**config.mk**
```make
export PLATFORM = asap7
export DESIGN_NAME = serial_byte_rx_flat
export DESIGN_NICKNAME = d
export VERILOG_FILES = /design/src/rtl/serial_byte_rx_if.sv /design/src/rtl/serial_byte_rx.sv /design/src/flat_wrapper.sv
export SDC_FILE = /design/constraint.sdc
export NUM_CORES = 1
export LEC_CHECK = 0
export BUFFER_PORTS_ARGS = -buffer_cell BUFx2_ASAP7_75t_R
export CORE_MARGIN = 3
export CORE_UTILIZATION = 52
export CORNER = BC
export CTS_CLUSTER_DIAMETER = 30
export DETAILED_ROUTE_END_ITERATION = 12
export PLACE_DENSITY_LB_ADDON = 0.25
export SETUP_SLACK_MARGIN = 40.0
export SLEW_MARGIN = 10
export SYNTH_ARGS = -nofsm -noshare
export SYNTH_HDL_FRONTEND = slang
export SYNTH_SLANG_ARGS = --single-unit
```
**constraint.sdc**
```tcl
# times in ps, capacitances in fF
create_clock -name clk -period 155 [get_ports clk]
set_input_delay 7.75 -clock clk [delete_from_list [all_inputs] [get_ports clk]]
set_output_delay 7.75 -clock clk [all_outputs]
set_load 0.5 [all_outputs]
```
**src/rtl/serial_byte_rx_if.sv**
```systemverilog
// serial_byte_rx_if: serial line in, strobed byte and status out.
// slave = receiver side, master = line driver / byte consumer side.
interface serial_byte_rx_if #(
   parameter int DATA_W = 8
);
   logic              sin;
   logic [DATA_W-1:0] data;
   logic              en;
   logic              busy;
   logic              frame_err;
   logic              parity_err;

   modport slave (
      input  sin,
      output data, en, busy, frame_err, parity_err
   );

   modport master (
      output sin,
      input  data, en, busy, frame_err, parity_err
   );
endinterface

```
**src/rtl/serial_byte_rx.sv**
```systemverilog
// serial_byte_rx: UART-style deserializer feeding a byte register stage.
// Define PARITY_CHECK_EN to add an even-parity bit after the data bits.
module serial_byte_rx #(
   parameter int CLKS_PER_BIT = 4,
   parameter int DATA_W       = 8
) (
   input logic             clk,
   input logic             reset,
   serial_byte_rx_if.slave bus
);
   localparam int H  = CLKS_PER_BIT / 2;
   localparam int CW = (CLKS_PER_BIT > 1) ? $clog2(CLKS_PER_BIT) : 1;
   localparam int BW = $clog2(DATA_W + 1);
   localparam logic [CW-1:0] HALF_END = CW'(H - 1);
   localparam logic [CW-1:0] BIT_END  = CW'(CLKS_PER_BIT - 1);
   localparam logic [BW-1:0] LAST_BIT = BW'(DATA_W - 1);

   typedef enum logic [2:0] {
      IDLE, START, DATA, PARITY, STOP
   } state_t;

`ifdef PARITY_CHECK_EN
   localparam state_t AFTER_DATA = PARITY;
`else
   localparam state_t AFTER_DATA = STOP;
`endif

   state_t            state, nxt;
   logic              sync1, sin_s;
   logic [CW-1:0]     cnt;
   logic [BW-1:0]     bit_idx;
   logic [DATA_W-1:0] shift;
   logic              armed;
   logic              sample;
   logic              en_d, ferr_d;
   logic [DATA_W-1:0] data_q;
   logic              en_q, ferr_q;

   // two-flop synchronizer, idles high
   always_ff @(posedge clk or negedge reset) begin
      if (!reset) begin
         sync1 <= 1'b1;
         sin_s <= 1'b1;
      end else begin
         sync1 <= bus.sin;
         sin_s <= sync1;
      end
   end

   // mid-bit sample point for the current state
   always_comb begin
      sample = 1'b0;
      unique case (state)
         START:              sample = (cnt == HALF_END);
         DATA, PARITY, STOP: sample = (cnt == BIT_END);
         default:            sample = 1'b0;
      endcase
   end

   // state register
   always_ff @(posedge clk or negedge reset) begin
      if (!reset) state <= IDLE;
      else        state <= nxt;
   end

   // next-state logic; armed blocks re-triggering on a stuck-low line
   always_comb begin
      nxt = state;
      unique case (state)
         IDLE:   if (!sin_s && armed) nxt = START;
         START:  if (sample) nxt = sin_s ? IDLE : DATA;
         DATA:   if (sample && bit_idx == LAST_BIT) nxt = AFTER_DATA;
         PARITY: if (sample) nxt = STOP;
         STOP:   if (sample) nxt = IDLE;
         default: nxt = IDLE;
      endcase
   end

   // output decode: pulses are decided at the stop sample
   always_comb begin
      en_d   = (state == STOP) && sample && sin_s;
      ferr_d = (state == STOP) && sample && !sin_s;
   end

   // counters, shift register and re-arm flag
   always_ff @(posedge clk or negedge reset) begin
      if (!reset) begin
         cnt     <= '0;
         bit_idx <= '0;
         shift   <= '0;
         armed   <= 1'b0;
      end else begin
         cnt <= (state == IDLE || sample) ? '0 : cnt + CW'(1);
         if (state != DATA)
            bit_idx <= '0;
         else if (sample)
            bit_idx <= bit_idx + BW'(1);
         if (state == DATA && sample)
            shift <= {sin_s, shift[DATA_W-1:1]};
         if (sin_s)
            armed <= 1'b1;
         else if (ferr_d)
            armed <= 1'b0;
      end
   end

   // registered outputs; data only moves on a good frame
   always_ff @(posedge clk or negedge reset) begin
      if (!reset) begin
         data_q <= '0;
         en_q   <= 1'b0;
         ferr_q <= 1'b0;
      end else begin
         en_q   <= en_d;
         ferr_q <= ferr_d;
         if (en_d) data_q <= shift;
      end
   end

`ifdef PARITY_CHECK_EN
   logic par_bit, perr_q;

   // capture parity bit and flag mismatch alongside en
   always_ff @(posedge clk or negedge reset) begin
      if (!reset) begin
         par_bit <= 1'b0;
         perr_q  <= 1'b0;
      end else begin
         if (state == PARITY && sample) par_bit <= sin_s;
         perr_q <= en_d && ((^shift) ^ par_bit);
      end
   end

   assign bus.parity_err = perr_q;
`else
   assign bus.parity_err = 1'b0;
`endif

   assign bus.data      = data_q;
   assign bus.en        = en_q;
   assign bus.frame_err = ferr_q;
   assign bus.busy      = (state != IDLE);
endmodule

```
**src/flat_wrapper.sv**
```systemverilog
// flat-port wrapper written by rule: the top's interface ports become plain ports
module serial_byte_rx_flat 
#(
   parameter int CLKS_PER_BIT = 4,
   parameter int DATA_W       = 8
)
  (clk, reset, bus_sin, bus_data, bus_en, bus_busy, bus_frame_err, bus_parity_err);
  serial_byte_rx_if #(.DATA_W(DATA_W)) bus_i ();
  input logic clk;
  input logic reset;
  input wire logic [$bits(bus_i.sin)-1:0] bus_sin;
  output wire logic [$bits(bus_i.data)-1:0] bus_data;
  output wire logic [$bits(bus_i.en)-1:0] bus_en;
  output wire logic [$bits(bus_i.busy)-1:0] bus_busy;
  output wire logic [$bits(bus_i.frame_err)-1:0] bus_frame_err;
  output wire logic [$bits(bus_i.parity_err)-1:0] bus_parity_err;
  assign bus_i.sin = bus_sin;
  assign bus_data = bus_i.data;
  assign bus_en = bus_i.en;
  assign bus_busy = bus_i.busy;
  assign bus_frame_err = bus_i.frame_err;
  assign bus_parity_err = bus_i.parity_err;
  serial_byte_rx #(.CLKS_PER_BIT(CLKS_PER_BIT), .DATA_W(DATA_W)) u_core (.clk(clk), .reset(reset), .bus(bus_i));
endmodule
```
==> results of run 1 <==
## how the worst max path moves through the flow
stage          cells after the start            start  slack, ps           endpoint
2_1_floorplan                      6  u_core.state[1]        -19  u_core.bit_idx[1]
3_3_place_gp                       5  u_core.state[1]        -14    u_core.state[1]
3_5_place_dp                       5  u_core.state[1]        -19    u_core.state[1]
4_1_cts                            5  u_core.state[1]        -20    u_core.state[1]
5_1_grt                            5  u_core.state[1]        -24    u_core.state[1]
6_report                           5  u_core.state[1]        -21    u_core.state[1]
## timing repair
item,CTS,global route
hold buffers,8,0
resized for setup,16,15
cloned,2,0
pin swaps,9,8
setup buffers,6,2
setup endpoints to repair,29,32
hold endpoints to repair,29,0
## flip-flops by register name, summed over array words and instances, names as in the netlist, 2 cells and up
signal / cells
u_core.bus.data: 8
u_core.shift: 8
u_core.bit_idx: 4
u_core.state: 3
u_core.cnt: 2
## power breakdown
| group | total (W) | internal (W) | switching, W |
|---|---|---|---|
| Sequential | 0.000445 | 0.000340 | 0.000105 |
| Clock | 0.000227 | 0.000130 | 0.0000968 |
| Combinational | 0.000435 | 0.000247 | 0.000188 |
## metrics by stage
stage	hold slack [ps]	TNS (ps)	utilization
global route	1.91	-472	0.772
detailed placement	8.96	-243	0.671
CTS	2.61	-313	0.752
floorplan	-18.0	-140	-
finish	4.01	-379	0.772
global placement	9.04	-195	0.671
## area by class of cell
class | instances | share of cell area
tap | 44 | 0.0451
timing repair buffer | 48 | 0.161
tie | 31 | 0.0476
clock buffer | 7 | 0.0292
multi-input combinational | 70 | 0.287
sequential | 30 | 0.400
inverter | 18 | 0.0302
## worst reg2reg max path, delay by kind of cell (launching register included)
kind / cells / stage delay [ps]
flops: 1 / 56
simple gates: 2 / 54
compound gates: 2 / 32
buf+inv: 1 / 23
## placed cells by master (no fill, tap or decap), drive strengths merged, types with 3 or more instances in the layout
cell type   n
AND3        4
NAND2      12
OR3         3
BUF        55
INV        18
TIEHI      30
DFFASRHQN  30
OAI21       3
AOI21      10
AND2        8
OA21       11
OR2         3
## cells by family after synthesis
logic type,after synthesis
AND/OR/NAND/NOR,38
AO/OA/AOI/OAI,31
flip-flops,30
buffers and inverters,25
other,2
XOR/XNOR,1
## per-layer routing
layer | up-vias | routed length [um] | GRT usage
M1 | 532 | - | -
M2 | 801 | 152 | 0.0746
M3 | 54 | 190 | 0.0603
M4 | 11 | 35 | 0.0177
M5 | 0 | 6 | 0.00806
M6 | 0 | 0 | 0
M7 | - | 0 | 0
==> impl_metrics.tcl, run 1 <==
set metrics [dict create \
    status "finished with violations" \
    violations "setup timing" \
    die_w_um 12.3 \
    critPathBufInv 1 \
    crit_type "flop to flop" \
    cts.sink_count 30 \
    multi_input_area_um2 8.16 \
    ios 15 \
    die_area_um2 151 \
    fin_crit_ps 176 \
    p_leak_nw 16.2 \
    grt_pass1_vias 1272 \
    crit_slowest_cell "DFFASRHQNx1" \
    synth_common_cells "DFFASRHQNx1 (30), INVx1 (16), NAND2x1 (11), OA21x2 (11), AOI21x1 (10)" \
    slew_headroom 0.723 \
    critPathRequiredTime_ps 181 \
    fillers 165 \
    vdd_ir_drop_max_v 0.0129 \
    synth_comb_area_leader "simple AND/OR/NAND/NOR gates" \
    reg2reg_from "u_core.state[1]" \
    clk_path_buf_depth 2 \
    place_inst 223 \
    final_cells 248 \
    synthXorXnorAreaFrac 0.00782 \
    avgSynthCellArea_um2 0.162 \
    synth-seq-cells 30 \
    synth_top_cell_by_area "DFFASRHQNx1" \
    chipHeight_um 12.3 \
    final_antenna_net_count 0 \
    synthArstFlopShare 1.00 \
    fin_skew_ps 2.95 \
    slew_viol_final 0 \
    path_clk_slew_ps 21 \
    insertion_delay_ps 36 \
    critPathTopFamily "flip-flops" \
    syn_inst 127 \
    cpPeakStageDelay_ps 56 \
    layout-drive-gt1-share 0.475 \
    post_drt_wl_per_cell_um 1.55 \
    grt_setup_unrepaired "yes" \
    pre_cts_slack_ps -18.5 \
    cap_violations 0 \
    worstSetupEndpointType "flop" \
    synth_area_um2 20.5 \
    crit_fanout 8 \
    start_util 0.556 \
    synth_flop_cell "DFFASRHQNx1" \
    rows 22 \
    drc 0 \
    firstDrtPassIters 2 \
    synth-simple-area-share 0.173 \
    rr_endpoint "u_core.state[1]" \
    whs_path_depth 4 \
    crit_chain "BUFx3 > OR3x1 > AO31x2 > OR4x1 > AOI21x1" \
    synthAdderAreaFrac 0 \
    seq_area_frac_synth 0.554 \
    drt-initial-drc-count 34 \
    core_area_um2 36.9 \
    grt_first_pass_wirelength_um 642 \
    port_buffers 13 \
    cp_data_arrival_time_ps 201 \
    max_freq_ghz 5.69 \
    gp_congestion 0.499 \
    vias 1398 \
    place_hpwl_um 263 \
    tritoncts "built" \
    setup_viol 27 \
    via_per_inst 5.64 \
    yosysMostFrequentCell "DFFASRHQNx1" \
    drt-total-wl_um 384 \
    finalCritPeriodShare 1.13 \
    hold_class "input pin to flop" \
    cp-start-kind "flop" \
    placed_area_um2 24.8 \
    synth_compound_area_frac 0.171 \
    htree_levels 2 \
    yosysUniqueCellTypes 28 \
    grt_overflow 0 \
    cts-buffers-inserted 5 \
    ys_warn_count 1 \
    min_to "u_core.sync1" \
    seq_area_um2 11.4 \
    tightestPinTransition_ps 88.8 \
    nNetsFinal 207 \
    ff2ff_setup_slack_ps -21 \
    hold_start "bus_sin" \
    syn2layout_area_growth_pct 38.7 \
    hold_violations 0 \
    reg2reg_depth 5 \
    cts_root_buffer "BUFx2" \
    synth_top_area_share 0.554 \
    synth_area_leaders "DFFASRHQNx1 (55%), AOI21x1 (5.7%), OA21x2 (5.5%)" \
    grtUsageTotal 0.0329 \
    grt_max_degree 29 \
    setup_ws_ps -20.6 \
    powerDensity_mw_per_mm2 38900 \
    power_w 0.00111 \
    fin_area_um2 28.5 \
    diodes 0 \
]
Note: power is estimated with default switching activity, not from simulation.
==> run 2: changes to the inputs <==
--- a/config.mk
+++ b/config.mk
@@ -5,12 +5,15 @@
 export SDC_FILE = /design/constraint.sdc
 export NUM_CORES = 1
 export LEC_CHECK = 0
+export ABC_AREA = 1
 export BUFFER_PORTS_ARGS = -buffer_cell BUFx2_ASAP7_75t_R
 export CORE_MARGIN = 3
-export CORE_UTILIZATION = 52
+export CORE_UTILIZATION = 53
 export CORNER = BC
 export CTS_CLUSTER_DIAMETER = 30
 export DETAILED_ROUTE_END_ITERATION = 12
+export HOLD_SLACK_MARGIN = 15.0
+export MAX_ROUTING_LAYER = M5
 export PLACE_DENSITY_LB_ADDON = 0.25
 export SETUP_SLACK_MARGIN = 40.0
 export SLEW_MARGIN = 10
==> impl_metrics.tcl, run 2 <==
set metrics [dict create \
    cts-buffers-inserted 5 \
    final_cell_mix "BUFx3 (38), DFFASRHQNx1 (30), TIEHIx1 (30)" \
    hold_violations 0 \
    placed_area_um2 28.1 \
    cp-start-kind "flop" \
    p_comb_frac 0.615 \
    slew_viol_final 0 \
    final_common_cell "BUFx3" \
    port_buffers 13 \
    swShare 0.400 \
    ios 15 \
    cts.sink_count 30 \
    yosysMostFrequentCell "DFFASRHQNx1" \
    core_area_um2 40.2 \
    path_clk_slew_ps 23 \
    layout-drive-gt1-share 0.445 \
    p_int_w 0.000898 \
    slew_headroom 0.815 \
    yosysUniqueCellTypes 27 \
    power_frac_seq 0.226 \
    multi_input_area_um2 9.70 \
    avgSynthCellArea_um2 0.154 \
    cts_root_buffer "BUFx2" \
    hold_class "input pin to asynchronous set/reset pin" \
    grt_setup_unrepaired "yes" \
    syn_inst 147 \
    seq_area_frac_synth 0.502 \
    final_util 0.797 \
    drt-initial-drc-count 41 \
    p_leak_nw 18.1 \
    finalCritPeriodShare 1.18 \
    tritoncts "built" \
    setup_ws_ps -28.5 \
    power_w 0.00150 \
    drc 0 \
    firstDrtPassIters 2 \
    switching_power_w 0.000598 \
    syn2layout_area_growth_pct 41.7 \
    synth-seq-cells 30 \
    vdd_ir_drop_max_v 0.0131 \
    setup_viol 28 \
    cap_violations 0 \
    vias 1560 \
    tns_ps -544 \
    wl_m3_um 235 \
    grt_overflow 0 \
    grt_max_degree 19 \
    powerDensity_mw_per_mm2 46700 \
    post_drt_wl_per_cell_um 1.50 \
    die_w_um 12.5 \
    fin_area_um2 32.1 \
    dr_wl_m4_um 31 \
    power_frac_clock 0.159 \
    highest_layer "M5" \
    synth_common_cells "DFFASRHQNx1 (30), INVx1 (23), NOR2x1 (17)" \
    via_per_inst 5.36 \
    htree_levels 2 \
    drt-total-wl_um 437 \
    synth_flop_cell "DFFASRHQNx1" \
    violations "setup timing" \
    m2_length_um 161 \
    grt_pass1_vias 1460 \
    ys_warn_count 1 \
    gp_congestion 0.538 \
    synth_area_um2 22.6 \
    diodes 0 \
    fin_crit_ps 184 \
    insertion_delay_ps 38 \
    rows 23 \
    tightestPinTransition_ps 59.2 \
    grtUsageTotal 0.0453 \
    start_util 0.563 \
    synth_top_cell_by_area "DFFASRHQNx1" \
    critPathRequiredTime_ps 179 \
    synthArstFlopShare 1.00 \
    chipHeight_um 12.5 \
    seq_area_um2 11.4 \
    fillers 168 \
    final_antenna_net_count 0 \
    place_hpwl_um 307 \
    fin_skew_ps 3.19 \
    max_freq_ghz 5.45 \
    status "finished with violations" \
    synth_area_leaders "DFFASRHQNx1 (50%), NOR2x1 (6.6%), NAND2x1 (5.8%)" \
    clk_path_buf_depth 2 \
    crit_fanout 8 \
    worstSetupEndpointType "flop" \
    grt_first_pass_wirelength_um 689 \
    synth_top_area_share 0.502 \
    crit_type "flop to flop" \
    nNetsFinal 247 \
    die_area_um2 157 \
    cp_data_arrival_time_ps 208 \
]
-- run 2: cell type report --
type                    instances  share of cell area
flip-flops and latches         30               0.355
inverters                      27              0.0441
clock buffers                   7              0.0259
repair buffers                 64               0.187
tie cells                      31              0.0423
well taps                      46              0.0418
clock inverters                 1             0.00227
multi-input cells              85               0.302
-- run 2: worst paths after layout --
kind,startpoint,endpoint,slack [ps],depth (start not counted)
worst max-delay path,u_core.state[1],u_core.bus.data[5],-29,8
worst min-delay path,reset,u_core.bus.en,23,5
worst max register to register,u_core.state[1],u_core.bus.data[5],-29,8
worst min register to register,u_core.sync1,u_core.sin_s,29,1
max in group asynchronous,reset,u_core.sync1,97,5
min in group clk,bus_sin,u_core.sync1,27,6
-- run 2: stage by stage --
stage | instances | hold WS (ps) | setup slack [ps]
6_report | 291 | 22.5 | -28.5
5_1_grt | 291 | 22.0 | -32.8
4_1_cts | 284 | 19.8 | -25.2
3_5_place_dp | 256 | 8.95 | -27.4
3_3_place_gp | 256 | 9.04 | -22.9
2_1_floorplan | 176 | -18.0 | -40.6
-- run 2: power by group through the flow --
| stage | sequential [W] | combinational [W] | clock, W |
|---|---|---|---|
| final | 0.000338 | 0.000920 | 0.000238 |
| after global routing | 0.000341 | 0.000958 | 0.000252 |
| after CTS | 0.000338 | 0.000853 | 0.000241 |
| after detailed placement | 0.000344 | 0.000758 | 0 |
| after global placement | 0.000345 | 0.000749 | 0 |
| after floorplan | 0.000364 | 0.000476 | 0 |
-- run 2: cell families after synthesis --
family,Yosys count,share of synthesized area
other,2,0.00386
AND/OR/NAND/NOR,44,0.212
XOR/XNOR,3,0.0212
flip-flops,30,0.502
AO/OA/AOI/OAI,38,0.179
buffers and inverters,30,0.0811
-- run 2: what timing repair did --
| action | in CTS | in global routing |
|---|---|---|
| resized for setup | 11 | 12 |
| hold buffers | 10 | 0 |
| pin swaps | 20 | 9 |
| setup buffers | 10 | 7 |
| hold endpoints to repair | 31 | 0 |
| setup endpoints to repair | 30 | 36 |
-- run 2: routing by layer --
layer  track usage  vias to the layer above
M7               -                        -
M6               -                        0
M5         0.00869                        0
M4          0.0140                       12
M3          0.0726                       67
M2          0.0726                      866
M1               -                      615
-- run 2: critical path, cell delays in order, from the launching register on --
cell and delay (ps):
DFFASRHQNx1 45, BUFx6f 19, NAND3x2 14, AOI21x1 16
NAND2x2 16, NOR2x2 10, BUFx6f 18, NAND2x2 10
OA21x2 16
==> run 3: changes to the inputs <==
--- a/config.mk
+++ b/config.mk
@@ -5,10 +5,9 @@
 export SDC_FILE = /design/constraint.sdc
 export NUM_CORES = 1
 export LEC_CHECK = 0
-export ABC_AREA = 1
 export BUFFER_PORTS_ARGS = -buffer_cell BUFx2_ASAP7_75t_R
 export CORE_MARGIN = 3
-export CORE_UTILIZATION = 53
+export CORE_UTILIZATION = 52
 export CORNER = BC
 export CTS_CLUSTER_DIAMETER = 30
 export DETAILED_ROUTE_END_ITERATION = 12
==> impl_metrics.tcl, run 3 (synthesized netlist as in run 1, its figures left out) <==
set metrics [dict create \
    status "finished with violations" \
    violations "setup timing" \
    crit_fanout 8 \
    setup_ws_ps -17.5 \
    finalCritPeriodShare 1.11 \
    place_hpwl_um 262 \
    die_area_um2 151 \
    syn2layout_area_growth_pct 32.6 \
    post_drt_wl_per_cell_um 1.51 \
    firstDrtPassIters 3 \
    setup_viol 24 \
    core_area_um2 36.9 \
    diodes 0 \
    crit_chain "BUFx3 > OR3x1 > AO31x2 > OR4x1 > AOI21x1" \
    placed_area_um2 24.8 \
    critPathRequiredTime_ps 181 \
    p_leak_nw 14.6 \
    final_antenna_net_count 0 \
    clk_path_buf_depth 2 \
    nNetsFinal 205 \
    crit_slowest_cell "DFFASRHQNx1" \
    cts.sink_count 30 \
    reg2reg_depth 5 \
    chipHeight_um 12.3 \
    powerDensity_mw_per_mm2 39400 \
    tightestPinTransition_ps 97.0 \
    port_buffers 13 \
    cap_violations 0 \
    cp_data_arrival_time_ps 198 \
    hold_class "input pin to asynchronous set/reset pin" \
    cts_root_buffer "BUFx2" \
    tritoncts "built" \
    grt_overflow 0 \
    final_cells 246 \
    ff2ff_setup_slack_ps -17 \
    insertion_delay_ps 37 \
    vias 1362 \
    drc 0 \
    via_per_inst 5.54 \
    swShare 0.341 \
    grt_pass1_vias 1265 \
    vdd_ir_drop_max_v 0.0120 \
    hold_violations 0 \
    path_clk_slew_ps 21 \
    gp_congestion 0.543 \
    switching_power_w 0.000366 \
    grtUsageTotal 0.0412 \
    grt_first_pass_wirelength_um 612 \
    pre_cts_slack_ps -17.6 \
    power_frac_seq 0.397 \
    drt-initial-drc-count 44 \
    p_int_w 0.000706 \
    reg2reg_from "u_core.state[1]" \
    p_comb_frac 0.390 \
    max_freq_ghz 5.80 \
    worstSetupEndpointType "flop" \
    fin_area_um2 27.2 \
    cp-start-kind "flop" \
    htree_levels 2 \
    ios 15 \
    start_util 0.556 \
    final_cell_mix "DFFASRHQNx1 (30), TIEHIx1 (30), BUFx3 (24)" \
    slew_headroom 0.697 \
    cts-buffers-inserted 5 \
    rows 22 \
    layout-drive-gt1-share 0.431 \
    cpPeakStageDelay_ps 56 \
    slew_viol_final 0 \
    crit_type "flop to flop" \
    fin_crit_ps 172 \
    fin_skew_ps 3.00 \
    grt_setup_unrepaired "yes" \
    drt-total-wl_um 372 \
    rr_endpoint "u_core.state[1]" \
    die_w_um 12.3 \
    place_inst 223 \
    power_frac_clock 0.213 \
    grt_max_degree 31 \
]
-- run 3: worst max-delay path by stage --
stage                     from                 to  cells after the start
3_3_place_gp   u_core.state[1]    u_core.state[1]                      5
2_1_floorplan  u_core.state[1]  u_core.bit_idx[1]                      6
3_5_place_dp   u_core.state[1]    u_core.state[1]                      5
4_1_cts        u_core.state[1]    u_core.state[1]                      5
5_1_grt        u_core.state[1]  u_core.bit_idx[1]                      5
6_report       u_core.state[1]    u_core.state[1]                      5
-- run 3: stage by stage --
stage	setup TNS, ps	total power (W)	util	hold WS (ps)
4_1_cts	-267	0.00104	0.724	18.5
3_3_place_gp	-197	0.000781	0.671	9.04
5_1_grt	-377	0.00111	0.737	18.9
2_1_floorplan	-140	0.000693	-	-18.0
6_report	-272	0.00107	0.737	18.0
3_5_place_dp	-231	0.000789	0.671	8.97
-- run 3: critical path: cells and delay by family (launching register included) --
family / cells / cell delay (ps)
and+or+nand+nor: 2 / 51
buffers and inverters: 1 / 22
AOI/OAI and AO/OA: 2 / 33
DFF: 1 / 56
-- run 3: layout make-up --
cell class / instances / area, um2
clock buffers: 7 / 0.831
fillers: 181 / 9.70
inverters: 18 / 0.860
multi-input cells: 70 / 7.42
flip-flops and latches: 30 / 11.4
well taps: 44 / 1.28
tie cells: 31 / 1.36
repair buffers: 46 / 4.07
-- run 3: layer usage --
metal,up-vias,track usage,wire (um)
M1,528,-,-
M4,15,0.0198,34
M7,-,-,0
M2,765,0.0688,142
M3,54,0.0553,185
M5,0,0.0118,9
M6,0,-,0
-- run 3: timing repair --
item | 4_1_cts | 5_1_grt
gates cloned | 1 | 0
hold buffers | 8 | 0
gates resized for setup | 5 | 8
endpoints found under the hold margin | 31 | 0
setup buffers | 4 | 3
setup endpoints to repair | 29 | 32
pin swaps | 7 | 3
-- run 3: power groups by stage --
stage,combinational (W),clock (W),sequential [W]
4_1_cts,0.000388,0.000229,0.000427
2_1_floorplan,0.000269,0,0.000424
5_1_grt,0.000437,0.000238,0.000432
3_5_place_dp,0.000354,0,0.000435
6_report,0.000418,0.000228,0.000426
3_3_place_gp,0.000348,0,0.000433
